===== src/rtl/mc_ctrl_pkg.sv =====
// Shared encodings for the mccomp multi-cycle control unit: opcodes, functs,
// FSM states, instruction classes and datapath select codes.
package mc_ctrl_pkg;

  localparam int MC_STATE_W = 3;

  localparam logic [5:0] OP_RTYPE = 6'h00;
  localparam logic [5:0] OP_J     = 6'h02;
  localparam logic [5:0] OP_JAL   = 6'h03;
  localparam logic [5:0] OP_BEQ   = 6'h04;
  localparam logic [5:0] OP_BNE   = 6'h05;
  localparam logic [5:0] OP_ADDI  = 6'h08;
  localparam logic [5:0] OP_ORI   = 6'h0D;
  localparam logic [5:0] OP_LUI   = 6'h0F;
  localparam logic [5:0] OP_LW    = 6'h23;
  localparam logic [5:0] OP_SW    = 6'h2B;

  localparam logic [5:0] FN_SLL = 6'h00;
  localparam logic [5:0] FN_SRL = 6'h02;
  localparam logic [5:0] FN_JR  = 6'h08;
  localparam logic [5:0] FN_ADD = 6'h20;
  localparam logic [5:0] FN_SUB = 6'h22;
  localparam logic [5:0] FN_AND = 6'h24;
  localparam logic [5:0] FN_OR  = 6'h25;
  localparam logic [5:0] FN_SLT = 6'h2A;

  typedef enum logic [2:0] {
    S_IF   = 3'd0,
    S_ID   = 3'd1,
    S_EXE  = 3'd2,
    S_MEM  = 3'd3,
    S_WB   = 3'd4,
    S_HALT = 3'd5
  } state_e;

  typedef enum logic [2:0] {
    C_R, C_IALU, C_LOAD, C_STORE, C_BRANCH, C_JUMP, C_ILLEGAL
  } iclass_e;

  localparam logic [3:0] ALU_ADD = 4'd0;
  localparam logic [3:0] ALU_SUB = 4'd1;
  localparam logic [3:0] ALU_AND = 4'd2;
  localparam logic [3:0] ALU_OR  = 4'd3;
  localparam logic [3:0] ALU_SLT = 4'd4;
  localparam logic [3:0] ALU_SLL = 4'd5;
  localparam logic [3:0] ALU_SRL = 4'd6;
  localparam logic [3:0] ALU_LUI = 4'd7;

  localparam logic [1:0] NPC_PC4 = 2'd0;
  localparam logic [1:0] NPC_BR  = 2'd1;
  localparam logic [1:0] NPC_J   = 2'd2;
  localparam logic [1:0] NPC_JR  = 2'd3;

  localparam logic [1:0] WD_ALU = 2'd0;
  localparam logic [1:0] WD_MDR = 2'd1;
  localparam logic [1:0] WD_PC  = 2'd2;

  localparam logic [1:0] RD_RT = 2'd0;
  localparam logic [1:0] RD_RD = 2'd1;
  localparam logic [1:0] RD_RA = 2'd2;

  localparam logic [1:0] SRCB_RT   = 2'd0;
  localparam logic [1:0] SRCB_SEXT = 2'd1;
  localparam logic [1:0] SRCB_ZEXT = 2'd2;

endpackage


===== src/rtl/mc_alu_dec.sv =====
// Combinational instruction decoder: (opcode, funct) to ALU controls and
// instruction class used by the mc_ctrl FSM.
module mc_alu_dec
  import mc_ctrl_pkg::*;
(
  input  logic [5:0] opcode,
  input  logic [5:0] funct,
  output logic [3:0] alu_op,
  output logic       alu_src_a,
  output logic [1:0] alu_src_b,
  output iclass_e    iclass
);

  always_comb begin
    alu_op    = ALU_ADD;
    alu_src_a = 1'b0;
    alu_src_b = SRCB_RT;
    iclass    = C_ILLEGAL;
    case (opcode)
      OP_RTYPE: begin
        iclass = C_R;
        case (funct)
          FN_ADD: alu_op = ALU_ADD;
          FN_SUB: alu_op = ALU_SUB;
          FN_AND: alu_op = ALU_AND;
          FN_OR:  alu_op = ALU_OR;
          FN_SLT: alu_op = ALU_SLT;
          // Shifts take the shift amount from the shamt field, not rs.
          FN_SLL: begin alu_op = ALU_SLL; alu_src_a = 1'b1; end
          FN_SRL: begin alu_op = ALU_SRL; alu_src_a = 1'b1; end
          FN_JR:  iclass = C_JUMP;
          default: iclass = C_ILLEGAL;
        endcase
      end
      OP_J, OP_JAL:   iclass = C_JUMP;
      OP_BEQ, OP_BNE: begin iclass = C_BRANCH; alu_op = ALU_SUB; end
      OP_ADDI: begin iclass = C_IALU;  alu_src_b = SRCB_SEXT; end
      OP_ORI:  begin iclass = C_IALU;  alu_src_b = SRCB_ZEXT; alu_op = ALU_OR; end
      OP_LUI:  begin iclass = C_IALU;  alu_src_b = SRCB_ZEXT; alu_op = ALU_LUI; end
      OP_LW:   begin iclass = C_LOAD;  alu_src_b = SRCB_SEXT; end
      OP_SW:   begin iclass = C_STORE; alu_src_b = SRCB_SEXT; end
      default: iclass = C_ILLEGAL;
    endcase
  end

endmodule


===== src/rtl/mc_ctrl.sv =====
// Multi-cycle control FSM for the mccomp MIPS core (IF/ID/EXE/MEM/WB).
// Define MC_CTRL_ILLEGAL_TRAP_EN to halt on illegal instructions instead of NOP.
module mc_ctrl
  import mc_ctrl_pkg::*;
#(
  parameter int STATE_W = MC_STATE_W
) (
  input  logic               clk,
  input  logic               rstn,
  input  logic [5:0]         opcode,
  input  logic [5:0]         funct,
  input  logic               zero,
  output logic               PCWrite,
  output logic               IRWrite,
  output logic               IorD,
  output logic               MemWrite,
  output logic               RegWrite,
  output logic [1:0]         RegDst,
  output logic [1:0]         WDSel,
  output logic               ALUSrcA,
  output logic [1:0]         ALUSrcB,
  output logic [3:0]         ALUOp,
  output logic [1:0]         NPCOp,
  output logic [STATE_W-1:0] state,
  output logic               illegal
);

  state_e     state_q;
  state_e     state_nxt;
  iclass_e    iclass;
  logic [3:0] dec_alu_op;
  logic       dec_src_a;
  logic [1:0] dec_src_b;

  mc_alu_dec u_alu_dec (
    .opcode    (opcode),
    .funct     (funct),
    .alu_op    (dec_alu_op),
    .alu_src_a (dec_src_a),
    .alu_src_b (dec_src_b),
    .iclass    (iclass)
  );

  always_ff @(posedge clk or negedge rstn) begin
    if (!rstn) state_q <= S_IF;
    else       state_q <= state_nxt;
  end

  assign state = STATE_W'(state_q);

  always_comb begin
    state_nxt = state_q;
    PCWrite   = 1'b0;
    IRWrite   = 1'b0;
    IorD      = 1'b0;
    MemWrite  = 1'b0;
    RegWrite  = 1'b0;
    RegDst    = RD_RT;
    WDSel     = WD_ALU;
    ALUSrcA   = 1'b0;
    ALUSrcB   = SRCB_RT;
    ALUOp     = ALU_ADD;
    NPCOp     = NPC_PC4;
    illegal   = 1'b0;
    case (state_q)
      S_IF: begin
        IRWrite   = 1'b1;
        PCWrite   = 1'b1;
        state_nxt = S_ID;
      end
      S_ID: begin
        case (iclass)
          C_JUMP: begin
            PCWrite   = 1'b1;
            state_nxt = S_IF;
            if (opcode == OP_RTYPE) begin
              NPCOp = NPC_JR;
            end else begin
              NPCOp = NPC_J;
              // jal links the already-incremented PC into $31.
              if (opcode == OP_JAL) begin
                RegWrite = 1'b1;
                RegDst   = RD_RA;
                WDSel    = WD_PC;
              end
            end
          end
          C_ILLEGAL: begin
            illegal = 1'b1;
`ifdef MC_CTRL_ILLEGAL_TRAP_EN
            state_nxt = S_HALT;
`else
            state_nxt = S_IF;
`endif
          end
          default: state_nxt = S_EXE;
        endcase
      end
      S_EXE: begin
        ALUOp   = dec_alu_op;
        ALUSrcA = dec_src_a;
        ALUSrcB = dec_src_b;
        case (iclass)
          C_BRANCH: begin
            NPCOp     = NPC_BR;
            PCWrite   = (opcode == OP_BEQ) ? zero : ~zero;
            state_nxt = S_IF;
          end
          C_LOAD, C_STORE: state_nxt = S_MEM;
          default:         state_nxt = S_WB;
        endcase
      end
      S_MEM: begin
        IorD = 1'b1;
        if (iclass == C_STORE) begin
          MemWrite  = 1'b1;
          state_nxt = S_IF;
        end else begin
          state_nxt = S_WB;
        end
      end
      S_WB: begin
        RegWrite  = 1'b1;
        state_nxt = S_IF;
        if (iclass == C_LOAD) WDSel  = WD_MDR;
        else if (iclass == C_R) RegDst = RD_RD;
      end
      S_HALT: begin
        illegal   = 1'b1;
        state_nxt = S_HALT;
      end
      default: state_nxt = S_IF;
    endcase
  end

endmodule


===== config.mk =====
export PLATFORM = asap7
export DESIGN_NAME = mc_ctrl
export DESIGN_NICKNAME = d
export VERILOG_FILES = /design/src/rtl/mc_ctrl_pkg.sv /design/src/rtl/mc_alu_dec.sv /design/src/rtl/mc_ctrl.sv
export SDC_FILE = /design/constraint.sdc
export NUM_CORES = 1
export LEC_CHECK = 0
export BUFFER_PORTS_ARGS = -buffer_cell BUFx2_ASAP7_75t_R
export CAP_MARGIN = 5
export CORE_MARGIN = 1
export CORE_UTILIZATION = 44
export CORNER = TC
export CTS_BUF_LIST = BUFx16f_ASAP7_75t_R
export DETAILED_ROUTE_END_ITERATION = 8
export GPL_ROUTABILITY_DRIVEN = 0
export PLACE_DENSITY = 0.78
export SYNTH_ARGS = -nofsm -noshare
export SYNTH_HDL_FRONTEND = slang
export SYNTH_SLANG_ARGS = --single-unit

===== constraint.sdc =====
# times in ps, capacitances in fF
create_clock -name clk -period 208 [get_ports clk]
set_clock_uncertainty 5 [all_clocks]
set_input_delay 20.8 -clock clk [delete_from_list [all_inputs] [get_ports clk]]
set_output_delay 20.8 -clock clk [all_outputs]
set_load 10 [all_outputs]

==> results.cfg, run 1 <==
[die]
initial_core_util_pct = 47.8
die_h_um = 6.93
ios = 37
rows = 17
die_w_um = 6.93

[yosys]
ys_warn_count = 1
ys_seq_area_share_pct = 10.7
syn_area_per_cell_um2 = 0.103
ys_ff_latch = 3
synth_cell_type_count = 32
synth_cells = 104
syn_area_um2 = 10.7

[clock_tree]
htreeDepth = 1
clock-sinks = 3
root_buffer = BUFx16f
cts_buffers = 3
clk_path_buf_depth = 2

[timing]
crit_endpoint = ALUOp[2]
worst-ep-kind = output port

[outcome]
error_line = [ERROR DPL-0038] Utilization greater than 100%, impossible to legalize
status = aborted with a tool error
failed_stage = global routing

[global_route]
grt_max_degree = 9

[place]
io_buffers = 35
dpl_cell_area_um2 = 17.2
dp_hpwl_um = 269
==> cells in the mapped netlist <==
cell,instances,area [um2]
BUFx4f,2,0.233
OR2x2,1,0.0875
OAI21x1,1,0.117
AO32x1,2,0.233
TIEHIx1,1,0.0437
NAND3x1,1,0.160
AND4x1,1,0.102
NOR2x1,8,0.700
BUFx3,1,0.0875
OR3x2,1,0.102
INVx2,2,0.117
AND3x1,21,1.84
TIELOx1,1,0.0437
OAI22x1,1,0.146
INVx1,13,0.569
OR3x1,3,0.262
AO32x2,1,0.131
OA211x2,5,0.583
OA31x2,2,0.437
AO221x1,1,0.146
OR5x1,1,0.117
BUFx2,5,0.365
OR4x1,2,0.204
AO21x1,7,0.612
AND5x2,1,0.292
DFFASRHQNx1,3,1.14
AOI21x1,3,0.350
AND2x2,6,0.525
OA21x2,3,0.306
NAND2x1,2,0.175
XOR2x2,1,0.160
NOR3x2,1,0.292
==> through the flow <==
stage / std cells / hold WS (ps) / worst slack, ps
after detailed placement: 198 / 9.42 / -56.2
after floorplan: 106 / -5.36 / -76.3
after global placement: 198 / 9.12 / -51.7
after CTS: 209 / 5.01 / -60.1
==> cell families after synthesis <==
kind of cell | count (synthesis) | synth area share, %
AO/OA/AOI/OAI | 26 | 28.7
XOR/XNOR | 1 | 1.50
buffers and inverters | 23 | 12.8
other | 2 | 0.820
flip-flops | 3 | 10.7
AND/OR/NAND/NOR | 49 | 45.5
==> repair_timing <==
action / CTS
endpoints found under the hold margin: 3
pin swaps: 6
endpoints found under the setup margin: 20
hold buffers: 2
setup buffers: 5
resized for setup: 79
==> inputs of run 2 (changes only) <==
- CORE_AREA: unset -> 1 1 9.1 9.3
- CORE_MARGIN: 1 -> unset
- CORE_UTILIZATION: 44 -> unset
- CTS_BUF_LIST: BUFx16f_ASAP7_75t_R -> unset
- DIE_AREA: unset -> 0 0 10.1 10.3
- PLACE_DENSITY: 0.78 -> unset
- PLACE_DENSITY_LB_ADDON: unset -> 0.15
- clock period: 208 -> 270 ps (I/O delays scaled with it)
==> run 2 against run 1 <==
The flow now finishes, with violations (negative setup slack); area after synthesis stayed put; synthesized cell count unchanged.
==> results.cfg, run 2 <==
[worst_setup_path]
reg2reg_to = state[2]$_DFF_PN0_
crit_family = simple AND/OR/NAND/NOR gates
cp-end-kind = primary output
cp.depth = 5
cpMaxStageDelayCell = DFFASRHQNx1
crit_path_max_fanout = 5
crit_path_cell_trace = INVx3 > AND3x4 > AND4x2 > AO32x2 > BUFx6f
rr_startpoint = state[1]$_DFF_PN0_
cp.arrival_ps = 245
reg2reg_depth = 5
critPathLaunch = state[1]$_DFF_PN0_
cpPeakStageDelay_ps = 67
worst-path-buf-inv = 2
crit_path_start_kind = flop
required_ps = 238
worstSetupEndpoint = ALUOp[2]
crit_type = flop to primary output
rrSetupSlack_ps = 83

[clock_tree]
clock-sinks = 3
root_buffer = BUFx2
clk_pin_slew_ps = 10
clk_path_buf_depth = 2
htreeDepth = 1
clock_latency_ps = 35
cts_buffers = 3
cts_tree = done

[final_layout]
mostFrequentLayoutCells = 30 x BUFx2, 30 x BUFx3, 16 x AND3x1, 11 x INVx1, 10 x BUFx6f
drive_gt1_share_pct = 62.7
antennaDiodeCount = 0
syn_to_final_growth_pct = 78.5
instances_no_fill = 229
largest_reg_flops = 3
nets = 185
num-fill-cells = 340

[timing]
worst_pin_slew_ps = 51.2
setup_viol = 3
fin_ws_ps = -7.03
slew_viol_final = 0
hold_viol = 0
fin_crit_sh_pct = 103
whs_ps = 8.56
grt_setup_unrepaired = yes
timing.fmax_mhz = 3610
max_slew_margin_pct = 84.0
fin_crit_ps = 277

[detailed_routing]
first_pass_iters = 2
wire_per_inst_um = 1.38
num_vias = 1171
detail-route-antenna-nets = 0
drtIter0Drc = 11
viasPerCell = 5.11
routed_wl_um = 315
post-route-drc-count = 0

[die]
die_w_um = 10.1
rows = 30
coreArea_um2 = 65.2
initial_core_util_pct = 16.4
die-area_um2 = 104
die_h_um = 10.3
ios = 37

[yosys]
synthAdderAreaFrac_pct = 0
ys_ff_latch = 3
ys_seq_area_share_pct = 10.7
synth_common_cells = 21 x AND3x1, 13 x INVx1, 8 x NOR2x1, 7 x AO21x1, 6 x AND2x2
syn_area_um2 = 10.7
yosys.area_share.xor_xnor_pct = 1.50
async_flop_share_pct = 100
synth_cell_type_count = 32
ys_warn_count = 1
synth_comb_area_leader = simple AND/OR/NAND/NOR gates
yosysMostFrequentCell = AND3x1
synthSimpleGateAreaFrac_pct = 45.5
ys.flop_type = DFFASRHQNx1
yosys.area.top_type = AND3x1
synth_cells = 104
synth_compound_area_share_pct = 28.7
yosysTopAreaCellShare_pct = 17.2
synth_area_leaders = AND3x1 17%, DFFASRHQNx1 11%, NOR2x1 6.6%, AO21x1 5.7%, OA211x2 5.5%
syn_area_per_cell_um2 = 0.103

[global_route]
grtUsageTotal_pct = 3.83
grt_max_degree = 10
grt.overflow.total = 0
grt_pass1_wl_um = 524
first_global_vias = 1224

[place]
numPlacedInstances = 216
dp_hpwl_um = 279
io_buffers = 35

[outcome]
status = finished with violations
violations = negative setup slack

[job]
maxCapViolCount = 0

[power_and_ir_drop]
vdd_drop_max_v = 0.00191
powerDensity_nw_per_um2 = 12000
power.leakage_uw = 0.0201

[worst_hold_path]
hold_path.class = input pin to asynchronous set/reset pin
-- run 2: cell counts after synthesis --
No cell type changed its count.
-- run 2: per-stage QoR --
stage / area (um2) / TNS, ps / utilization [%] / worst slack, ps / power [uW]
after floorplan: 11.3 / -50.9 / - / -20.6 / 132
after global placement: 16.9 / -29.1 / 26.0 / -11.5 / 173
after detailed placement: 16.9 / -32.6 / 26.0 / -13.0 / 172
after CTS: 18.7 / -17.1 / 28.6 / -7.97 / 224
after global routing: 19.1 / -28.9 / 29.2 / -11.6 / 235
final: 19.1 / -14.6 / 29.2 / -7.03 / 228
-- run 2: power breakdown --
group          leakage, uW  internal, uW  total, uW  switching (uW)
Clock             0.000273          14.7       21.9            7.19
Sequential        0.000471          16.3       21.1            4.85
Combinational       0.0193          81.3        185             104
-- run 2: how the worst min path moves through the flow --
stage	from	end	slack (ps)	cells past startpoint
after global placement	rstn	state[0]$_DFF_PN0_	16	1
after detailed placement	rstn	state[0]$_DFF_PN0_	16	1
after floorplan	rstn	state[0]$_DFF_PN0_	0.8	0
after CTS	rstn	state[1]$_DFF_PN0_	9	3
final	rstn	state[1]$_DFF_PN0_	9	3
after global routing	rstn	state[0]$_DFF_PN0_	10	3
-- run 2: layout make-up --
class / instances / area, um2 / area share [%]
Clock buffer: 4 / 0.292 / 1.53
Inverter: 15 / 0.758 / 3.98
Timing Repair Buffer: 67 / 6.24 / 32.7
Sequential cell: 3 / 1.14 / 5.97
Tie cell: 4 / 0.175 / 0.918
Tap cell: 60 / 1.75 / 9.18
Multi-Input combinational cell: 76 / 8.70 / 45.7
-- run 2: metal layers --
metal	vias to the layer above	global-route usage [%]	wire length [um]
M2	594	7.90	120
M3	63	7.72	151
M4	22	1.47	28
M7	-	0	0
M1	492	-	-
M6	0	0	0
M5	0	1.47	15
-- run 2: what timing repair did --
action	4_1_cts	5_1_grt
hold buffers	2	0
setup endpoints to repair	10	9
endpoints found under the hold margin	3	0
gates resized for setup	27	9
pin swaps	2	7
setup buffers	7	0
-- run 2: tightest hold or removal path, stage by stage --
cell and delay, ps:
BUFx2 13, BUFx2 16, BUFx2 19
-- run 2: cell families after synthesis --
family / count (synthesis)
AND/OR/NAND/NOR: 49
flip-flops: 3
other: 2
buffers and inverters: 23
AO/OA/AOI/OAI: 26
XOR/XNOR: 1
(Power assumes the default switching activity.)
==> inputs of run 3 (changes only) <==
- CTS_BUF_LIST: unset -> BUFx8_ASAP7_75t_R BUFx16f_ASAP7_75t_R
==> run 3 against run 2 <==
The run still ends with negative setup slack unresolved; combinational power up 4%; setup slack worse by 5.5 ps; die area unchanged; power up 14%; critical path depth unchanged; register-to-register slack worse by 3 ps; sequential share of layout area down 0.27 points; clock power up 110%; largest cell class unchanged; largest power group unchanged.
==> results.cfg, run 3 (synthesis gave the netlist of run 2 again) <==
[detailed_routing]
wl_m4_um = 26
wl_m2_um = 121
viasPerCell = 5.05
drtIter0Drc = 16
routed_wl_um = 321
post-route-drc-count = 0
detail-route-antenna-nets = 0
wl_m3_um = 157
first_pass_iters = 3
wire_per_inst_um = 1.39
num_vias = 1167

[die]
rows = 30
coreArea_um2 = 65.2
die_h_um = 10.3
die_w_um = 10.1
initial_core_util_pct = 16.4
die-area_um2 = 104
ios = 37

[final_layout]
final_area_um2 = 20.0
mostFrequentLayoutCells = 31 x BUFx3, 22 x BUFx2, 16 x AND3x1, 13 x BUFx6f, 12 x INVx1
drive_gt1_share_pct = 62.6
final_common_cell = BUFx3
nets = 187
largest_reg_flops = 3
syn_to_final_growth_pct = 87.0
antennaDiodeCount = 0

[timing]
tns_ps = -30.6
grt_setup_unrepaired = yes
slew_viol_final = 0
timing.fmax_mhz = 3540
fin_crit_ps = 283
hold_viol = 0
max_slew_margin_pct = 84.0
worst_pin_slew_ps = 51.2
fin_ws_ps = -12.6
fin_crit_sh_pct = 105
setup_viol = 4

[worst_setup_path]
cp-end-kind = primary output
required_ps = 238
crit_type = flop to primary output
cp.arrival_ps = 251
crit_path_cell_trace = INVx3 > AND3x4 > AND4x2 > AO32x2 > BUFx6f
crit_path_start_kind = flop
critPathLaunch = state[1]$_DFF_PN0_
cpMaxStageDelayCell = DFFASRHQNx1
crit_path_max_fanout = 5
reg2reg_depth = 4
rr_startpoint = state[0]$_DFF_PN0_
cpPeakStageDelay_ps = 66

[clock_tree]
clk_pin_slew_ps = 9
cts_buffers = 3
clk_path_buf_depth = 2
clock-sinks = 3
clock_latency_ps = 40
cts_tree = done
root_buffer = BUFx8
htreeDepth = 1

[worst_hold_path]
hold_path.class = input pin to asynchronous set/reset pin

[power_and_ir_drop]
clkPwrFrac_pct = 17.9
powerDensity_nw_per_um2 = 13000
p_int_uw = 141
vdd_drop_max_v = 0.00231
power.leakage_uw = 0.0219
p_sw_uw = 118
switching_share_pct = 45.7
comb_power_share_pct = 73.9
power_frac_seq_pct = 8.1

[global_route]
grtUsageTotal_pct = 3.81
grt.overflow.total = 0
first_global_vias = 1233
grt_pass1_wl_um = 520
grt_max_degree = 10

[place]
io_buffers = 35
dp_hpwl_um = 279
dpl_cell_area_um2 = 16.9

[outcome]
status = finished with violations
violations = negative setup slack

[job]
maxCapViolCount = 0
==> run 3: cell count changes in the layout (fill, tap and decap cells not counted) <==
cell | previous run | this run
BUFx6f | 10 | 13
INVx3 | 3 | 4
BUFx4f | 0 | 1
BUFx12f | 1 | 2
BUFx8 | 0 | 3
BUFx2 | 30 | 22
INVx1 | 11 | 12
INVx2 | 1 | 0
BUFx3 | 30 | 31
==> run 3: power by group through the flow <==
stage	logic (uW)	clock network, uW	registers [uW]
detailed placement	151	0	21.4
global route	198	48.2	21.5
CTS	189	46.6	21.3
global placement	151	0	21.3
floorplan	111	0	21.4
finish	192	46.4	21.1
==> run 3: routing by layer <==
metal | track usage, % | part of all wire, %
M2 | 7.65 | 38
M6 | 0 | 0
M5 | 1.35 | 4.7
M7 | 0 | 0
M3 | 7.81 | 49
M4 | 1.63 | 8.1
==> run 3: repair_timing <==
action	CTS	global route
setup endpoints to repair	14	12
endpoints found under the hold margin	3	0
hold buffers	2	0
pin swaps	6	8
resized for setup	36	15
setup buffers	7	3
==> run 3: per-stage QoR <==
| step | hold WS, ps | total power (uW) | std cells | utilization (%) | worst slack [ps] |
|---|---|---|---|---|---|
| floorplan | 0.837 | 132 | 106 | - | -20.6 |
| global placement | 15.9 | 173 | 216 | 26.0 | -11.5 |
| detailed placement | 15.9 | 172 | 216 | 26.0 | -13.0 |
| CTS | 3.73 | 257 | 229 | 29.7 | -13.5 |
| global route | 5.19 | 267 | 231 | 30.6 | -17.1 |
| finish | 3.39 | 259 | 231 | 30.6 | -12.6 |
==> run 3: critical path: cells and delay by family, from the launching register on <==
kind                   cells  cell delay, ps
buffers and inverters      2              37
AND/OR/NAND/NOR            2              73
AO/OA/AOI/OAI              1              32
flip-flops                 1              66
==> run 3: layout make-up <==
type	instances	area (um2)
Fill cell	345	45.2
Multi-Input combinational cell	76	8.70
Timing Repair Buffer	69	6.85
Tap cell	60	1.75
Sequential cell	3	1.14
Inverter	15	0.773
Clock buffer	3	0.525
Tie cell	4	0.175
Clock inverter	1	0.0437
==> run 3: final timing paths <==
path	to	slack, ps
max in group asynchronous	state[0]$_DFF_PN0_	243
setup reg to reg	state[0]$_DFF_PN0_	80
hold / removal	state[1]$_DFF_PN0_	3
setup / recovery	ALUOp[2]	-13
min in group clk	state[2]$_DFF_PN0_	44
hold reg to reg	state[2]$_DFF_PN0_	91
==> inputs of run 4 (changes only) <==
- clock period: 270 -> 314 ps (I/O delays scaled with it)
==> run 4 against run 3 <==
The run now ends clean; clock power is 15% lower; combinational power is 38% lower; power is 32% lower; wire length is 3.7% lower; via count is 7.5% lower; first-iteration DRC count is 38% lower; sequential share of layout area is 1.5 points higher; cell area is 21% lower; setup slack better by 21 ps; sequential power is 15% lower; critical path depth stayed put; clock-buffer cell count stayed put.
==> results.cfg, run 4 (synthesis gave the netlist of run 2 again) <==
[outcome]
status = complete, no violations

[clock_tree]
clk_pin_slew_ps = 9
htreeDepth = 1
clock-sinks = 3
cts_tree = done
cts_buffers = 3
clock_latency_ps = 40
root_buffer = BUFx8
clk_path_buf_depth = 2

[final_layout]
instances_no_fill = 206
largest_reg_flops = 3
antennaDiodeCount = 0
drive_gt1_share_pct = 52.1
syn_to_final_growth_pct = 48.2
final_common_cell = BUFx2
nets = 162
mostFrequentLayoutCells = 35 x BUFx2, 20 x AND3x1, 13 x INVx1, 9 x BUFx3, 8 x NOR2x1

[timing]
slew_viol_final = 0
hold_viol = 0
worst_pin_slew_ps = 51.8
fin_crit_sh_pct = 97.2
tns_ps = 0
grt_setup_unrepaired = no
timing.fmax_mhz = 3280
setup_viol = 0
max_slew_margin_pct = 83.8
fin_crit_ps = 305

[worst_setup_path]
rr_startpoint = state[1]$_DFF_PN0_
cp-end-kind = primary output
reg2reg_depth = 4
rrSetupSlack_ps = 118
required_ps = 278
reg2reg_to = state[1]$_DFF_PN0_
crit_path_start_kind = flop
crit_path_max_fanout = 5
cp.arrival_ps = 269
crit_type = flop to primary output

[global_route]
grt.overflow.total = 0
grt_pass1_wl_um = 498
grt_max_degree = 11
grtUsageTotal_pct = 3.70
first_global_vias = 1077

[worst_hold_path]
hold_path.class = input pin to asynchronous set/reset pin

[power_and_ir_drop]
powerDensity_nw_per_um2 = 11200
power.leakage_uw = 0.0139
p_int_uw = 85.9
p_total_uw = 177
p_sw_uw = 91.1
switching_share_pct = 51.5
comb_power_share_pct = 67.6
vdd_drop_max_v = 0.00241
power_frac_seq_pct = 10.2
clkPwrFrac_pct = 22.3

[die]
rows = 30
ios = 37
coreArea_um2 = 65.2
die_w_um = 10.1
die-area_um2 = 104
die_h_um = 10.3
initial_core_util_pct = 16.4

[place]
dp_hpwl_um = 263
io_buffers = 35
numPlacedInstances = 199

[detailed_routing]
first_pass_iters = 2
viasPerCell = 5.24
routed_wl_um = 309
wire_per_inst_um = 1.50
detail-route-antenna-nets = 0
num_vias = 1079
post-route-drc-count = 0
drtIter0Drc = 10

[job]
maxCapViolCount = 0
run 4: cell count changes in the layout (fill, tap and decap cells not counted), moves of 2 or more:
cell,before,now
BUFx3,31,9
BUFx2,22,35
BUFx6f,13,0
AND3x1,16,20
AND3x4,4,0
INVx3,4,1
BUFx12f,2,0
INVx2,0,2
run 4: critical path: stages (launching register included):
cell,delay (ps)
DFFASRHQNx1,69
BUFx3,32
AND3x1,33
AND3x1,34
OR2x2,22
BUFx2,36
run 4: what timing repair did:
item / CTS / global route
hold buffers: 2 / 0
setup endpoints to repair: 3 / 3
resized for setup: 3 / 1
setup buffers: 1 / 0
hold endpoints to repair: 3 / 0
pin swaps: 0 / 0
run 4: through the flow:
step / cell area, um2 / worst slack [ps] / hold WS [ps] / utilization [%]
3_3_place_gp: 15.0 / 18.6 / 20.2 / 23.0
6_report: 15.8 / 8.80 / 8.10 / 24.3
4_1_cts: 15.8 / 2.49 / 8.03 / 24.3
2_1_floorplan: 10.8 / 1.74 / 5.24 / -
3_5_place_dp: 15.0 / 15.8 / 20.3 / 23.0
5_1_grt: 15.8 / 0.653 / 10.0 / 24.3
run 4: cell type report:
cell class,count,area [um2]
timing repair buffer,44,3.34
sequential,3,1.14
multi-input combinational,76,8.14
clock buffer,3,0.525
tap,60,1.75
fill,335,49.4
clock inverter,1,0.0437
tie,4,0.175
inverter,15,0.714
run 4: worst max-delay path by stage:
stage	endpoint	slack, ps	start	cells past startpoint
finish	RegWrite	9	state[2]$_DFF_PN0_	5
global route	RegWrite	0.7	state[2]$_DFF_PN0_	5
CTS	ALUOp[2]	2	state[1]$_DFF_PN0_	5
detailed placement	RegDst[0]	16	funct[5]	7
global placement	RegDst[0]	19	funct[5]	7
floorplan	ALUOp[2]	2	state[1]$_DFF_PN0_	5
run 4: power groups by stage:
| stage | clock [uW] | sequential, uW | combinational [uW] |
|---|---|---|---|
| floorplan | 0 | 17.6 | 91.8 |
| global placement | 0 | 18.9 | 116 |
| detailed placement | 0 | 19.0 | 116 |
| CTS | 39.6 | 18.0 | 120 |
| global route | 40.5 | 18.3 | 124 |
| finish | 39.4 | 18.0 | 120 |
run 4: routing by layer:
metal | GRT usage (%) | wire length, um | vias to the layer above
M7 | 0 | 0 | -
M2 | 8.41 | 133 | 566
M5 | 1.35 | 12 | 0
M6 | 0 | 0 | 0
M1 | - | - | 446
M4 | 2.19 | 38 | 10
M3 | 6.32 | 125 | 57
